### src/rtl/seg_scan_ctrl_if.sv
`default_nettype none
// ============================================================================
//  Module   : seg_scan_ctrl_if
//  Purpose  : Display-side signal bundle between the scan controller and the
//             digit mux / seven-segment driver.
//  Revision : 1.0  initial release
// ============================================================================
interface seg_scan_ctrl_if #(
   parameter int NUM_DIGITS = 5
);
   logic                  en;
   logic [3:0]            digit_in;
   logic [2:0]            seg_mux_sel;
   logic [NUM_DIGITS-1:0] an;
   logic [6:0]            seg;
   logic                  frame_done;

   modport master (
      input  en,
      input  digit_in,
      output seg_mux_sel,
      output an,
      output seg,
      output frame_done
   );

   modport slave (
      output en,
      output digit_in,
      input  seg_mux_sel,
      input  an,
      input  seg,
      input  frame_done
   );
endinterface
`default_nettype wire

### src/rtl/seg_scan_ctrl.sv
`default_nettype none
// ============================================================================
//  Module   : seg_scan_ctrl
//  Purpose  : Time-multiplexed seven-segment scan controller with a blanking
//             gap before each digit. Define SEG_LZB_EN for leading-zero blanking.
//  Revision : 1.0  initial release
// ============================================================================
module seg_scan_ctrl #(
   parameter int NUM_DIGITS = 5,
   parameter int SCAN_DIV   = 50000,
   parameter int BLANK_CYC  = 16
) (
   input  logic            clk,
   input  logic            rst_n,
   seg_scan_ctrl_if.master bus
);

   localparam int                 c_max_cyc    = (SCAN_DIV > BLANK_CYC) ? SCAN_DIV : BLANK_CYC;
   localparam int                 c_cnt_w      = $clog2(c_max_cyc + 1);
   localparam logic [c_cnt_w-1:0] c_blank_last = c_cnt_w'(BLANK_CYC - 1);
   localparam logic [c_cnt_w-1:0] c_show_last  = c_cnt_w'(SCAN_DIV - 1);
   localparam logic [2:0]         c_top_idx    = 3'(NUM_DIGITS - 1);
   localparam logic [6:0]         c_seg_off    = 7'h7F;

   typedef enum logic [1:0] {
      ST_IDLE  = 2'd0,
      ST_BLANK = 2'd1,
      ST_SHOW  = 2'd2
   } state_t;

   state_t                r_state;
   state_t                w_state_nxt;
   logic [c_cnt_w-1:0]    r_cnt;
   logic [c_cnt_w-1:0]    w_cnt_nxt;
   logic [2:0]            r_idx;
   logic [2:0]            w_idx_nxt;
   logic [NUM_DIGITS-1:0] r_an;
   logic [NUM_DIGITS-1:0] w_an_nxt;
   logic [6:0]            r_seg;
   logic [6:0]            w_seg_nxt;
   logic [6:0]            w_code_seg;
   logic                  r_frame_done;
   logic                  w_frame_done_nxt;
`ifdef SEG_LZB_EN
   logic                  r_lzb;
   logic                  w_lzb_nxt;
`endif

   // Active-low {g,f,e,d,c,b,a}; codes above 4'hA are dark.
   function automatic logic [6:0] f_decode(input logic [3:0] code);
      logic [6:0] v;
      case (code)
         4'h0:    v = 7'h40;
         4'h1:    v = 7'h79;
         4'h2:    v = 7'h24;
         4'h3:    v = 7'h30;
         4'h4:    v = 7'h19;
         4'h5:    v = 7'h12;
         4'h6:    v = 7'h02;
         4'h7:    v = 7'h78;
         4'h8:    v = 7'h00;
         4'h9:    v = 7'h10;
         4'hA:    v = 7'h3F;
         default: v = 7'h7F;
      endcase
      return v;
   endfunction

   always_ff @(posedge clk or negedge rst_n) begin
      if (!rst_n) begin
         r_state <= ST_IDLE;
      end else begin
         r_state <= w_state_nxt;
      end
   end

   always_comb begin
      w_state_nxt      = r_state;
      w_cnt_nxt        = r_cnt + c_cnt_w'(1);
      w_idx_nxt        = r_idx;
      w_seg_nxt        = r_seg;
      w_frame_done_nxt = 1'b0;
      w_code_seg       = f_decode(bus.digit_in);
`ifdef SEG_LZB_EN
      w_lzb_nxt        = r_lzb;
      // The least significant digit always shows, so a value of zero reads "0".
      if (r_lzb && (bus.digit_in == 4'h0) && (r_idx != 3'd0)) begin
         w_code_seg = c_seg_off;
      end
`endif

      if (!bus.en) begin
         w_state_nxt = ST_IDLE;
         w_cnt_nxt   = '0;
         w_idx_nxt   = 3'd0;
         w_seg_nxt   = c_seg_off;
`ifdef SEG_LZB_EN
         w_lzb_nxt   = 1'b0;
`endif
      end else begin
         case (r_state)
            ST_IDLE: begin
               w_state_nxt = ST_BLANK;
               w_cnt_nxt   = '0;
               w_idx_nxt   = c_top_idx;
`ifdef SEG_LZB_EN
               w_lzb_nxt   = 1'b1;
`endif
            end
            ST_BLANK: begin
               // The mux has settled for the whole gap; latch its decode now.
               if (r_cnt == c_blank_last) begin
                  w_state_nxt = ST_SHOW;
                  w_cnt_nxt   = '0;
                  w_seg_nxt   = w_code_seg;
`ifdef SEG_LZB_EN
                  if (bus.digit_in != 4'h0) begin
                     w_lzb_nxt = 1'b0;
                  end
`endif
               end
            end
            ST_SHOW: begin
               if (r_cnt == c_show_last) begin
                  w_state_nxt = ST_BLANK;
                  w_cnt_nxt   = '0;
                  if (r_idx == 3'd0) begin
                     w_idx_nxt        = c_top_idx;
                     w_frame_done_nxt = 1'b1;
`ifdef SEG_LZB_EN
                     w_lzb_nxt        = 1'b1;
`endif
                  end else begin
                     w_idx_nxt = r_idx - 3'd1;
                  end
               end
            end
            default: begin
               w_state_nxt = ST_IDLE;
               w_cnt_nxt   = '0;
               w_idx_nxt   = 3'd0;
               w_seg_nxt   = c_seg_off;
            end
         endcase
      end

      // Anodes are registered from the next state so they align with it.
      for (int i = 0; i < NUM_DIGITS; i++) begin
         w_an_nxt[i] = !((w_state_nxt == ST_SHOW) && (w_idx_nxt == 3'(i)));
      end
   end

   always_ff @(posedge clk or negedge rst_n) begin
      if (!rst_n) begin
         r_cnt        <= '0;
         r_idx        <= 3'd0;
         r_an         <= '1;
         r_seg        <= c_seg_off;
         r_frame_done <= 1'b0;
`ifdef SEG_LZB_EN
         r_lzb        <= 1'b0;
`endif
      end else begin
         r_cnt        <= w_cnt_nxt;
         r_idx        <= w_idx_nxt;
         r_an         <= w_an_nxt;
         r_seg        <= w_seg_nxt;
         r_frame_done <= w_frame_done_nxt;
`ifdef SEG_LZB_EN
         r_lzb        <= w_lzb_nxt;
`endif
      end
   end

   assign bus.seg_mux_sel = r_idx;
   assign bus.an          = r_an;
   assign bus.seg         = r_seg;
   assign bus.frame_done  = r_frame_done;

endmodule
`default_nettype wire

### src/flat_wrapper.sv
// flat-port wrapper written by rule: the top's interface ports become plain ports
module seg_scan_ctrl_flat 
#(
   parameter int NUM_DIGITS = 5,
   parameter int SCAN_DIV   = 50000,
   parameter int BLANK_CYC  = 16
)
  (clk, rst_n, bus_en, bus_digit_in, bus_seg_mux_sel, bus_an, bus_seg, bus_frame_done);
  seg_scan_ctrl_if #(.NUM_DIGITS(NUM_DIGITS)) bus_i ();
  input  logic clk;
  input  logic rst_n;
  input wire logic [$bits(bus_i.en)-1:0] bus_en;
  input wire logic [$bits(bus_i.digit_in)-1:0] bus_digit_in;
  output wire logic [$bits(bus_i.seg_mux_sel)-1:0] bus_seg_mux_sel;
  output wire logic [$bits(bus_i.an)-1:0] bus_an;
  output wire logic [$bits(bus_i.seg)-1:0] bus_seg;
  output wire logic [$bits(bus_i.frame_done)-1:0] bus_frame_done;
  assign bus_i.en = bus_en;
  assign bus_i.digit_in = bus_digit_in;
  assign bus_seg_mux_sel = bus_i.seg_mux_sel;
  assign bus_an = bus_i.an;
  assign bus_seg = bus_i.seg;
  assign bus_frame_done = bus_i.frame_done;
  seg_scan_ctrl #(.NUM_DIGITS(NUM_DIGITS), .SCAN_DIV(SCAN_DIV), .BLANK_CYC(BLANK_CYC)) u_core (.clk(clk), .rst_n(rst_n), .bus(bus_i));
endmodule
### config.mk
export PLATFORM = asap7
export DESIGN_NAME = seg_scan_ctrl_flat
export DESIGN_NICKNAME = d
export VERILOG_FILES = /design/src/rtl/seg_scan_ctrl_if.sv /design/src/rtl/seg_scan_ctrl.sv /design/src/flat_wrapper.sv
export SDC_FILE = /design/constraint.sdc
export NUM_CORES = 1
export LEC_CHECK = 0
export BUFFER_PORTS_ARGS = -buffer_cell BUFx2_ASAP7_75t_R
export CAP_MARGIN = 20
export CORE_UTILIZATION = 53
export CORNER = WC
export CTS_CLUSTER_DIAMETER = 5
export CTS_CLUSTER_SIZE = 20
export DETAILED_ROUTE_END_ITERATION = 8
export PLACE_DENSITY_LB_ADDON = 0.1
export SLEW_MARGIN = 20
export SYNTH_ARGS = -nofsm -noshare
export SYNTH_HDL_FRONTEND = slang
export SYNTH_SLANG_ARGS = --single-unit
### constraint.sdc
# times in ps, capacitances in fF
create_clock -name clk -period 479 [get_ports clk]
set_input_delay 71.85 -clock clk [delete_from_list [all_inputs] [get_ports clk]]
set_output_delay 71.85 -clock clk [all_outputs]
set_load 5 [all_outputs]
==> results of run 1 <==
## final cells by class
type	instances	area share, %
inverters	25	3.18
repair buffers	38	7.98
multi-input cells	129	40.8
flip-flops and latches	34	36.9
well taps	54	4.51
clock buffers	8	2.34
tie cells	34	4.26
## flip-flops by register name, indices dropped and copies added (netlist names)
name / flops
u_core.bus.an: 5
u_core.bus.frame_done: 1
u_core.bus.seg: 7
u_core.bus.seg_mux_sel: 3
u_core.r_cnt: 16
u_core.r_state: 2
## cells in the final DEF, fill, tap and decap left out, drive strengths merged
master     count
OR5            4
XOR2           4
OR3           11
AND4           4
AO21           9
AND5           6
OA211          4
OR2            5
OA21           8
OR4            8
AND3          16
BUF           46
AO211          6
AND2           8
INV           25
AO221          1
NOR3           5
DFFASRHQN     34
NOR2           5
OA31           1
AOI21          5
OAI21          5
TIEHI         34
NAND2         12
AOI211         2
## kinds of logic after synthesis
logic type	after synthesis	synth area share, %
simple gates	84	28.3
compound gates	41	18.4
buf+inv	37	6.85
flops	34	44.2
xor+xnor	4	2.20
other cells	1	0.150
## stage by stage
step / power [mW] / std cells / instance area (um2)
final: 0.107 / 322 / 34.9
after global routing: 0.110 / 322 / 34.9
after CTS: 0.107 / 322 / 34.9
after detailed placement: 0.0639 / 314 / 34.1
after global placement: 0.0638 / 314 / 34.1
after floorplan: 0.0603 / 234 / 30.6
## per-layer routing
metal | global-route usage (%) | routed length, um | share of wire, % | vias to the layer above
M1 | - | - | - | 804
M2 | 15.3 | 182 | 37 | 1134
M3 | 15.0 | 251 | 51 | 91
M4 | 2.38 | 40 | 8.1 | 20
M5 | 2.63 | 17 | 3.5 | 0
M6 | 0 | 0 | 0 | 0
M7 | 0 | 0 | 0 | -
## worst paths after layout
kind | to | slack, ps | cells past startpoint | start
setup / recovery | u_core.bus.seg[6] | 16 | 5 | u_core.r_cnt[10]
hold / removal | u_core.r_state[1] | 12 | 1 | rst_n
setup reg to reg | u_core.bus.seg[6] | 16 | 5 | u_core.r_cnt[10]
hold reg to reg | u_core.bus.seg[0] | 84 | 1 | u_core.bus.seg[0]
max in group asynchronous | u_core.bus.an[4] | 378 | 1 | rst_n
min in group clk | u_core.bus.seg_mux_sel[1] | 38 | 2 | bus_en
## power by group
group	internal [mW]	switching, mW	leakage (nW)
registers	0.0454	0.000809	77.4
clock network	0.0222	0.0221	13.2
logic	0.00585	0.0101	258
==> flow_results.xml, run 1 <==
<?xml version="1.0" encoding="UTF-8"?>
<metrics>
  <group name="clock_tree">
    <metric name="cts.reportedPaths.clkPinSlew" unit="ps">51</metric>
    <metric name="cts_tree" unit="">built</metric>
    <metric name="htree_levels" unit="">2</metric>
    <metric name="cts_sinks" unit="">34</metric>
    <metric name="cts_hold_buffers" unit="">0</metric>
    <metric name="cts.path.max_buffers" unit="">2</metric>
    <metric name="ctsResizeCount" unit="">0</metric>
    <metric name="clock_latency" unit="ps">77</metric>
    <metric name="cts_setup_buffers" unit="">0</metric>
    <metric name="numCtsBuffers" unit="">5</metric>
    <metric name="cts_root_buf" unit="">BUFx2</metric>
  </group>
  <group name="synthesis">
    <metric name="synth.top_cells.by_count" unit="">DFFASRHQNx1 (34), INVx1 (24), AND3x1 (16)</metric>
    <metric name="avgSynthCellArea" unit="um2">0.145</metric>
    <metric name="synth.largest_area_cell" unit="">DFFASRHQNx1</metric>
    <metric name="synth_top_area_share" unit="%">44.2</metric>
    <metric name="yosys_warnings" unit="">1</metric>
    <metric name="postSynthRegisterBits" unit="">34</metric>
    <metric name="postSynth.asyncResetShare" unit="%">100</metric>
    <metric name="synth_top_flop_cell" unit="">DFFASRHQNx1</metric>
    <metric name="synth_area_leaders" unit="">DFFASRHQNx1 (44%), AND3x1 (4.8%), AO211x2 (4.8%)</metric>
    <metric name="synth_area" unit="um2">29.2</metric>
    <metric name="synth_cell_types" unit="">28</metric>
    <metric name="post_synth_inst_count" unit="">201</metric>
    <metric name="synth.yosys.seq_area_share" unit="%">44.2</metric>
    <metric name="yosysMostFrequentCell" unit="">DFFASRHQNx1</metric>
  </group>
  <group name="sta">
    <metric name="worst_slew_pin_slew" unit="ps">174</metric>
    <metric name="setup-tns-final" unit="ps">0</metric>
    <metric name="postLayoutSetupSlackWorst" unit="ps">16.1</metric>
    <metric name="timing_hold_violations_final" unit="">0</metric>
    <metric name="worst_slew_margin_rel" unit="%">45.6</metric>
    <metric name="max_freq" unit="MHz">2160</metric>
    <metric name="min_period_over_period" unit="%">96.6</metric>
    <metric name="setup_viol" unit="">0</metric>
    <metric name="clock_skew" unit="ps">7.30</metric>
    <metric name="rsz0062_at_grt" unit="">no</metric>
    <metric name="finalMaxSlewViolations" unit="">0</metric>
    <metric name="final.hold.worst_slack" unit="ps">12.0</metric>
    <metric name="fin_crit" unit="ps">463</metric>
  </group>
  <group name="power_and_ir_drop">
    <metric name="total_leakage_power" unit="nW">349</metric>
    <metric name="power_density" unit="mW/mm2">3060</metric>
    <metric name="power.ir.vdd_worst" unit="mV">1.24</metric>
  </group>
  <group name="grt">
    <metric name="grt_overflow_total" unit="">0</metric>
    <metric name="grt_pass1_vias" unit="">1956</metric>
    <metric name="overall_global_routing_usage" unit="%">7.27</metric>
    <metric name="first_pass_grt_wire_length" unit="um">832</metric>
    <metric name="grt_start_max_net_pins" unit="">35</metric>
  </group>
  <group name="die">
    <metric name="die-height" unit="um">9.42</metric>
    <metric name="die-area" unit="um2">88.7</metric>
    <metric name="core_area" unit="um2">53.5</metric>
    <metric name="initial_core_util" unit="%">54.5</metric>
    <metric name="chipWidth" unit="um">9.42</metric>
    <metric name="floorplan.io_pins" unit="">23</metric>
    <metric name="placement_rows" unit="">27</metric>
  </group>
  <group name="worst_setup_path">
    <metric name="critical-path-slowest-cell" unit="">DFFASRHQNx1</metric>
    <metric name="critical_path.startpoint_type" unit="">flop</metric>
    <metric name="top_delay_family_on_crit_path" unit="">compound AO/OA/AOI/OAI gates</metric>
    <metric name="timing.critical_path.arrival" unit="ps">513</metric>
    <metric name="path_max_fanout" unit="">9</metric>
    <metric name="criticalPathCategory" unit="">flop to flop</metric>
    <metric name="category_of_the_worst_setup_path_capture_point" unit="">flop</metric>
    <metric name="timing.critical_path.cells" unit="">AND4x1 -&gt; AND4x1 -&gt; AO21x1 -&gt; AO211x2 -&gt; OA31x2</metric>
    <metric name="slowest_delay" unit="ps">113</metric>
    <metric name="critical_path_required" unit="ps">529</metric>
    <metric name="crit_top_cell" unit="">AND4x1</metric>
    <metric name="critical_path.n_buffers_inverters" unit="">0</metric>
  </group>
  <group name="final_layout">
    <metric name="drive_above_1_share" unit="%">31.0</metric>
    <metric name="multi_input_area" unit="um2">14.2</metric>
    <metric name="finish.net_count" unit="">274</metric>
    <metric name="diodes" unit="">0</metric>
    <metric name="filler_cell_count" unit="">322</metric>
    <metric name="register_area" unit="um2">12.9</metric>
    <metric name="layout.core_utilization" unit="%">65.2</metric>
    <metric name="synth_to_final_area_change" unit="%">19.6</metric>
  </group>
  <group name="drt">
    <metric name="vias_per_cell" unit="">6.36</metric>
    <metric name="route.detailed.wl_per_inst" unit="um">1.53</metric>
    <metric name="drtIter0Drc" unit="">39</metric>
    <metric name="detail_route.drc_violations" unit="">0</metric>
    <metric name="antenna_left" unit="">0</metric>
    <metric name="route.vias.total" unit="">2049</metric>
    <metric name="detail_route.first_pass.iterations" unit="">3</metric>
    <metric name="routed_wirelength" unit="um">492</metric>
  </group>
  <group name="placed_design">
    <metric name="port-buffer-count" unit="">22</metric>
    <metric name="gpl.final_weighted_congestion" unit="">0.534</metric>
    <metric name="place_worst_setup_slack" unit="ps">21.3</metric>
    <metric name="dpl.hpwl" unit="um">371</metric>
  </group>
  <group name="status">
    <metric name="outcome" unit="">completed</metric>
  </group>
  <group name="worst_hold_path">
    <metric name="hold_path_class" unit="">primary input to asynchronous set/reset pin</metric>
  </group>
  <group name="flow_run">
    <metric name="cap_viol_max_count" unit="">0</metric>
  </group>
</metrics>
Power figures use the tool's default switching activity.
==> inputs of run 2 (changes only) <==
--- a/config.mk
+++ b/config.mk
@@ -7,8 +7,9 @@
 export LEC_CHECK = 0
 export BUFFER_PORTS_ARGS = -buffer_cell BUFx2_ASAP7_75t_R
 export CAP_MARGIN = 20
-export CORE_UTILIZATION = 53
+export CORE_UTILIZATION = 55
 export CORNER = WC
+export CTS_BUF_LIST = BUFx4_ASAP7_75t_R BUFx8_ASAP7_75t_R
 export CTS_CLUSTER_DIAMETER = 5
 export CTS_CLUSTER_SIZE = 20
 export DETAILED_ROUTE_END_ITERATION = 8
==> run 2 against run 1 <==
Worst setup slack improved by 7.7 ps. Sequential power barely moved. Die area fell by 2.9%. Via count down 1.0%. Largest power group unchanged.
==> flow_results.xml, run 2 (synthesized netlist as in run 1, its figures left out) <==
<?xml version="1.0" encoding="UTF-8"?>
<metrics>
  <group name="worst_setup_path">
    <metric name="path_max_fanout" unit="">5</metric>
    <metric name="criticalPathCategory" unit="">flop to flop</metric>
    <metric name="r2r-end" unit="">u_core.r_cnt[9]</metric>
    <metric name="endpoint" unit="">u_core.r_cnt[9]</metric>
    <metric name="category_of_the_worst_setup_path_capture_point" unit="">flop</metric>
    <metric name="critical_path_required" unit="ps">529</metric>
    <metric name="r2r-start" unit="">u_core.r_cnt[2]</metric>
    <metric name="rrSetupSlack" unit="ps">24</metric>
    <metric name="timing.critical_path.arrival" unit="ps">506</metric>
    <metric name="critical_path.startpoint_type" unit="">flop</metric>
    <metric name="setup.worst_path.start" unit="">u_core.r_cnt[2]</metric>
    <metric name="reg2regPathDepth" unit="">6</metric>
  </group>
  <group name="sta">
    <metric name="fin_crit" unit="ps">455</metric>
    <metric name="worst_slew_pin_slew" unit="ps">200</metric>
    <metric name="min_period_over_period" unit="%">95.0</metric>
    <metric name="clock_skew" unit="ps">4.60</metric>
    <metric name="finalMaxSlewViolations" unit="">0</metric>
    <metric name="setup_viol" unit="">0</metric>
    <metric name="max_freq" unit="MHz">2200</metric>
    <metric name="setup-tns-final" unit="ps">0</metric>
    <metric name="rsz0062_at_grt" unit="">no</metric>
    <metric name="timing_hold_violations_final" unit="">0</metric>
    <metric name="worst_slew_margin_rel" unit="%">37.6</metric>
  </group>
  <group name="drt">
    <metric name="detail_route.drc_violations" unit="">0</metric>
    <metric name="vias_per_cell" unit="">6.34</metric>
    <metric name="route.detailed.wl_per_inst" unit="um">1.55</metric>
    <metric name="route.vias.total" unit="">2028</metric>
    <metric name="antenna_left" unit="">0</metric>
    <metric name="drtIter0Drc" unit="">11</metric>
    <metric name="detail_route.first_pass.iterations" unit="">2</metric>
    <metric name="routed_wirelength" unit="um">497</metric>
  </group>
  <group name="clock_tree">
    <metric name="cts_tree" unit="">built</metric>
    <metric name="cts_root_buf" unit="">BUFx4</metric>
    <metric name="clock_latency" unit="ps">77</metric>
    <metric name="cts.path.max_buffers" unit="">2</metric>
    <metric name="cts.reportedPaths.clkPinSlew" unit="ps">30</metric>
    <metric name="cts_sinks" unit="">34</metric>
    <metric name="htree_levels" unit="">2</metric>
    <metric name="numCtsBuffers" unit="">5</metric>
  </group>
  <group name="flow_run">
    <metric name="cap_viol_max_count" unit="">0</metric>
  </group>
  <group name="die">
    <metric name="die-height" unit="um">9.28</metric>
    <metric name="floorplan.io_pins" unit="">23</metric>
    <metric name="die-area" unit="um2">86.1</metric>
    <metric name="initial_core_util" unit="%">57.4</metric>
    <metric name="placement_rows" unit="">26</metric>
    <metric name="chipWidth" unit="um">9.28</metric>
    <metric name="core_area" unit="um2">50.8</metric>
  </group>
  <group name="status">
    <metric name="outcome" unit="">completed</metric>
  </group>
  <group name="final_layout">
    <metric name="finish.net_count" unit="">276</metric>
    <metric name="diodes" unit="">0</metric>
    <metric name="largest_register" unit="">u_core.r_cnt</metric>
    <metric name="mostFrequentLayoutCell" unit="">BUFx2</metric>
    <metric name="layout_common_cells" unit="">BUFx2 (40), DFFASRHQNx1 (34), TIEHIx1 (34), INVx1 (24), AND3x1 (16)</metric>
    <metric name="largest_reg_flops" unit="">16</metric>
    <metric name="drive_above_1_share" unit="%">31.3</metric>
    <metric name="synth_to_final_area_change" unit="%">19.5</metric>
    <metric name="layout.core_utilization" unit="%">68.6</metric>
  </group>
  <group name="grt">
    <metric name="grt_start_max_net_pins" unit="">27</metric>
    <metric name="grt_overflow_total" unit="">0</metric>
    <metric name="grt_pass1_vias" unit="">1973</metric>
    <metric name="first_pass_grt_wire_length" unit="um">867</metric>
    <metric name="overall_global_routing_usage" unit="%">7.63</metric>
  </group>
  <group name="power_and_ir_drop">
    <metric name="power.ir.vdd_worst" unit="mV">0.722</metric>
    <metric name="power_density" unit="mW/mm2">2940</metric>
    <metric name="total_leakage_power" unit="nW">351</metric>
  </group>
  <group name="placed_design">
    <metric name="port-buffer-count" unit="">22</metric>
    <metric name="gpl.final_weighted_congestion" unit="">0.517</metric>
    <metric name="dpl.hpwl" unit="um">387</metric>
  </group>
  <group name="worst_hold_path">
    <metric name="hold_path_class" unit="">primary input to asynchronous set/reset pin</metric>
  </group>
</metrics>
[run 2: cell count changes in the layout (fill, tap and decap cells not counted)]
cell    previous run  this run
AND4x1             4         3
AND4x2             0         1
BUFx10             1         0
BUFx2             43        40
BUFx3              1         0
BUFx4              0         5
[run 2: area by class of cell]
type	instances	area (um2)
fill	294	16.0
sequential	34	12.9
tap	52	1.52
inverter	25	1.11
tie	34	1.49
timing repair buffer	40	2.92
clock buffer	6	0.685
multi-input combinational	129	14.2
[run 2: report_power, final]
group | switching (mW) | leakage, nW | internal (mW) | total [mW]
clock | 0.0193 | 11.6 | 0.0202 | 0.0395
combinational | 0.0103 | 262 | 0.00587 | 0.0164
sequential | 0.000765 | 77.4 | 0.0457 | 0.0465
total | 0.0303 | 351 | 0.0717 | 0.102
[run 2: metrics by stage]
| stage | power (mW) | setup slack [ps] | std cells | hold WS (ps) | instance area, um2 |
|---|---|---|---|---|---|
| final | 0.102 | 23.8 | 320 | 25.5 | 34.8 |
| after CTS | 0.103 | 4.17 | 318 | 27.5 | 34.7 |
| after detailed placement | 0.0640 | 7.14 | 312 | 86.2 | 34.0 |
| after global routing | 0.106 | 9.51 | 320 | 28.7 | 34.8 |
| after floorplan | 0.0603 | 2.96 | 234 | 29.0 | 30.6 |
| after global placement | 0.0638 | 12.3 | 312 | 85.0 | 34.0 |
[run 2: critical path: stages, from the launching register on]
cell and delay (ps):
DFFASRHQNx1 118, OR5x1 87, BUFx2 45, OR3x1 65, OR3x1 57, NAND2x1 19
AND3x1 38
[run 2: per-layer routing]
metal  vias up  global-route usage (%)  share of wire (%)  wire length [um]
M7           -                       0                  0                 0
M6           0                       0                  0                 0
M5           0                    2.66                4.0                20
M4          20                    2.17                4.6                23
M3          71                    16.4                 53               265
M2        1131                    15.8                 38               187
M1         806                       -                  -                 -
[run 2: what timing repair did]
item	CTS	global route
gates resized for setup	0	1
setup buffers	0	2
endpoints found under the setup margin	0	2
hold buffers	0	0
[run 2: how the worst min path moves through the flow]
stage	start	endpoint	slack, ps	cells after the start
after floorplan	rst_n	u_core.bus.an[0]	29	0
after global placement	u_core.bus.seg[0]	u_core.bus.seg[0]	85	1
after detailed placement	u_core.bus.seg[0]	u_core.bus.seg[0]	86	1
after CTS	rst_n	u_core.r_cnt[6]	28	1
after global routing	rst_n	u_core.r_cnt[6]	29	1
final	rst_n	u_core.r_cnt[6]	26	1
==> inputs of run 3 (changes only) <==
--- a/config.mk
+++ b/config.mk
@@ -5,6 +5,7 @@
 export SDC_FILE = /design/constraint.sdc
 export NUM_CORES = 1
 export LEC_CHECK = 0
+export ABC_AREA = 1
 export BUFFER_PORTS_ARGS = -buffer_cell BUFx2_ASAP7_75t_R
 export CAP_MARGIN = 20
 export CORE_UTILIZATION = 55
==> run 3 against run 2 <==
Sequential power about the same. First-iteration DRC count grew to 3.9 times the previous value. Hold slack worse by 0.99 ps. Fmax increased by 0.61%. Sequential share of layout area decreased by 5.0 points. Non-clock buffer count down 9. Total power increased by 8.4%. Critical path type unchanged. Final cell count rose by 20%.
==> flow_results.xml, run 3 <==
<?xml version="1.0" encoding="UTF-8"?>
<metrics>
  <group name="worst_hold_path">
    <metric name="hold_path_class" unit="">primary input to asynchronous set/reset pin</metric>
  </group>
  <group name="clock_tree">
    <metric name="htree_levels" unit="">2</metric>
    <metric name="numCtsBuffers" unit="">5</metric>
    <metric name="cts_root_buf" unit="">BUFx4</metric>
    <metric name="cts_tree" unit="">built</metric>
    <metric name="clock_latency" unit="ps">79</metric>
    <metric name="cts_sinks" unit="">34</metric>
    <metric name="cts.path.max_buffers" unit="">2</metric>
    <metric name="cts_hold_buffers" unit="">0</metric>
    <metric name="cts.reportedPaths.clkPinSlew" unit="ps">32</metric>
    <metric name="ctsResizeCount" unit="">0</metric>
    <metric name="cts_setup_buffers" unit="">0</metric>
  </group>
  <group name="die">
    <metric name="chipWidth" unit="um">9.93</metric>
    <metric name="die-height" unit="um">9.93</metric>
    <metric name="core_area" unit="um2">61.7</metric>
    <metric name="floorplan.io_pins" unit="">23</metric>
    <metric name="die-area" unit="um2">98.6</metric>
    <metric name="initial_core_util" unit="%">56.0</metric>
    <metric name="placement_rows" unit="">29</metric>
  </group>
  <group name="grt">
    <metric name="grt_start_max_net_pins" unit="">26</metric>
    <metric name="first_pass_grt_wire_length" unit="um">915</metric>
    <metric name="grt_pass1_vias" unit="">2118</metric>
    <metric name="overall_global_routing_usage" unit="%">7.13</metric>
    <metric name="grt_overflow_total" unit="">0</metric>
  </group>
  <group name="power_and_ir_drop">
    <metric name="p_seq_share" unit="%">42.2</metric>
    <metric name="power.switching" unit="mW">0.0370</metric>
    <metric name="power.ir.vdd_worst" unit="mV">0.966</metric>
    <metric name="internal_power" unit="mW">0.0737</metric>
    <metric name="sw_share" unit="%">33.3</metric>
    <metric name="power_density" unit="mW/mm2">2760</metric>
    <metric name="clock_power_share" unit="%">39.5</metric>
    <metric name="total_leakage_power" unit="nW">413</metric>
    <metric name="power_frac_comb" unit="%">18.3</metric>
  </group>
  <group name="synthesis">
    <metric name="synth.largest_area_cell" unit="">DFFASRHQNx1</metric>
    <metric name="synth_cell_types" unit="">27</metric>
    <metric name="avgSynthCellArea" unit="um2">0.133</metric>
    <metric name="yosysMostFrequentCell" unit="">NAND2x1</metric>
    <metric name="synth.yosys.seq_area_share" unit="%">37.3</metric>
    <metric name="synth_top_area_share" unit="%">37.3</metric>
    <metric name="post_synth_inst_count" unit="">260</metric>
    <metric name="yosys_warnings" unit="">1</metric>
    <metric name="synth_area_leaders" unit="">DFFASRHQNx1 (37%), NAND2x1 (9.9%), NAND2x2 (6.3%)</metric>
    <metric name="postSynth.asyncResetShare" unit="%">100</metric>
    <metric name="synth_top_flop_cell" unit="">DFFASRHQNx1</metric>
    <metric name="synth.top_cells.by_count" unit="">NAND2x1 (39), INVx1 (35), DFFASRHQNx1 (34)</metric>
    <metric name="postSynthRegisterBits" unit="">34</metric>
    <metric name="synth_area" unit="um2">34.6</metric>
  </group>
  <group name="worst_setup_path">
    <metric name="path_max_fanout" unit="">15</metric>
    <metric name="critical_path.startpoint_type" unit="">flop</metric>
    <metric name="critical-path-slowest-cell" unit="">DFFASRHQNx1</metric>
    <metric name="critical_path_required" unit="ps">528</metric>
    <metric name="criticalPathCategory" unit="">flop to flop</metric>
    <metric name="timing.critical_path.cells" unit="">NOR2x1 -&gt; NAND2x1 -&gt; NOR2x1 -&gt; NAND2x2 -&gt; AND2x4 -&gt; INVx2 -&gt; NAND2x2 -&gt; OAI21x1 -&gt; AOI21x1</metric>
    <metric name="category_of_the_worst_setup_path_capture_point" unit="">flop</metric>
    <metric name="timing.critical_path.arrival" unit="ps">501</metric>
    <metric name="slowest_delay" unit="ps">115</metric>
  </group>
  <group name="final_layout">
    <metric name="largest_reg_flops" unit="">16</metric>
    <metric name="filler_cell_count" unit="">325</metric>
    <metric name="drive_above_1_share" unit="%">30.9</metric>
    <metric name="layoutNonFillerInstCount" unit="">385</metric>
    <metric name="finish.net_count" unit="">333</metric>
    <metric name="layout_common_cells" unit="">NAND2x1 (39), INVx1 (35), DFFASRHQNx1 (34), TIEHIx1 (34), BUFx2 (30)</metric>
    <metric name="largest_register" unit="">u_core.r_cnt</metric>
    <metric name="synth_to_final_area_change" unit="%">16.4</metric>
    <metric name="final_design_instance_area_without_fill" unit="um2">40.3</metric>
    <metric name="mostFrequentLayoutCell" unit="">NAND2x1</metric>
    <metric name="diodes" unit="">0</metric>
  </group>
  <group name="placed_design">
    <metric name="dpl.hpwl" unit="um">431</metric>
    <metric name="place_worst_setup_slack" unit="ps">27.3</metric>
    <metric name="port-buffer-count" unit="">22</metric>
    <metric name="gpl.final_weighted_congestion" unit="">0.535</metric>
    <metric name="place.detailed.instances" unit="">377</metric>
    <metric name="placement.cell_area" unit="um2">39.4</metric>
  </group>
  <group name="drt">
    <metric name="antenna_left" unit="">0</metric>
    <metric name="routed_wirelength" unit="um">539</metric>
    <metric name="drtIter0Drc" unit="">43</metric>
    <metric name="detail_route.drc_violations" unit="">0</metric>
    <metric name="route.vias.total" unit="">2227</metric>
    <metric name="vias_per_cell" unit="">5.78</metric>
    <metric name="route.detailed.wl_per_inst" unit="um">1.40</metric>
    <metric name="detail_route.first_pass.iterations" unit="">2</metric>
  </group>
  <group name="sta">
    <metric name="setup-tns-final" unit="ps">0</metric>
    <metric name="worst_slew_pin_slew" unit="ps">207</metric>
    <metric name="setup_viol" unit="">0</metric>
    <metric name="worst_slew_margin_rel" unit="%">35.3</metric>
    <metric name="clock_skew" unit="ps">5.05</metric>
    <metric name="fin_crit" unit="ps">452</metric>
    <metric name="finalMaxSlewViolations" unit="">0</metric>
    <metric name="rsz0062_at_grt" unit="">no</metric>
    <metric name="max_freq" unit="MHz">2210</metric>
    <metric name="postLayoutSetupSlackWorst" unit="ps">26.5</metric>
    <metric name="min_period_over_period" unit="%">94.5</metric>
    <metric name="final.hold.worst_slack" unit="ps">24.5</metric>
    <metric name="timing_hold_violations_final" unit="">0</metric>
  </group>
  <group name="status">
    <metric name="outcome" unit="">completed</metric>
  </group>
  <group name="flow_run">
    <metric name="cap_viol_max_count" unit="">0</metric>
  </group>
</metrics>
## run 3: critical path, delay by kind of cell, from the launching register on
family          cells  cell delay (ps)
compound gates      2               59
simple gates        6              232
flops               1              115
buf+inv             1               13
## run 3: final timing paths
path	endpoint	slack, ps	depth (start not counted)	startpoint
setup reg to reg	u_core.r_cnt[11]	27	9	u_core.r_cnt[14]
hold reg to reg	u_core.bus.seg[3]	104	3	u_core.bus.seg[3]
max in group asynchronous	u_core.r_cnt[4]	311	2	rst_n
setup / recovery	u_core.r_cnt[11]	27	9	u_core.r_cnt[14]
hold / removal	u_core.r_cnt[1]	25	1	rst_n
min in group clk	u_core.bus.an[0]	48	3	bus_en
## run 3: metal layers
metal | GRT usage [%] | part of all wire, % | routed length [um]
M2 | 15.4 | 38 | 207
M3 | 15.0 | 52 | 280
M4 | 2.15 | 6.9 | 37
M5 | 2.20 | 2.6 | 14
M6 | 0 | 0 | 0
M7 | 0 | 0 | 0
## run 3: area by class of cell
class / instances / area (um2) / area share [%]
sequential: 34 / 12.9 / 32.0
multi-input combinational: 175 / 19.0 / 47.1
clock buffer: 6 / 0.685 / 1.70
clock inverter: 2 / 0.146 / 0.362
timing repair buffer: 31 / 2.27 / 5.65
tap: 58 / 1.69 / 4.20
inverter: 45 / 2.11 / 5.25
tie: 34 / 1.49 / 3.69
## run 3: kinds of logic (layout without fill, tap and decap cells)
kind of cell / after synthesis / after routing / synth area share, %
AOI/OAI and AO/OA: 39 / 39 / 12.4
DFF: 34 / 34 / 37.3
and+or+nand+nor: 134 / 134 / 41.6
other: 1 / 34 / 0.126
buffers and inverters: 50 / 84 / 7.80
adders and majority gates: 1 / 1 / 0.379
xor gates and xnor gates: 1 / 1 / 0.464
## run 3: through the flow
step	power, mW	util, %
3_5_place_dp	0.0684	63.9
6_report	0.111	65.2
2_1_floorplan	0.0635	-
5_1_grt	0.115	65.2
4_1_cts	0.112	65.2
3_3_place_gp	0.0684	63.9
## run 3: power by group through the flow
stage               Combinational [mW]  Clock, mW  Sequential (mW)
detailed placement              0.0204          0           0.0481
floorplan                       0.0156          0           0.0479
global route                    0.0215     0.0469           0.0469
finish                          0.0204     0.0439           0.0468
CTS                             0.0205     0.0447           0.0468
global placement                0.0203          0           0.0481
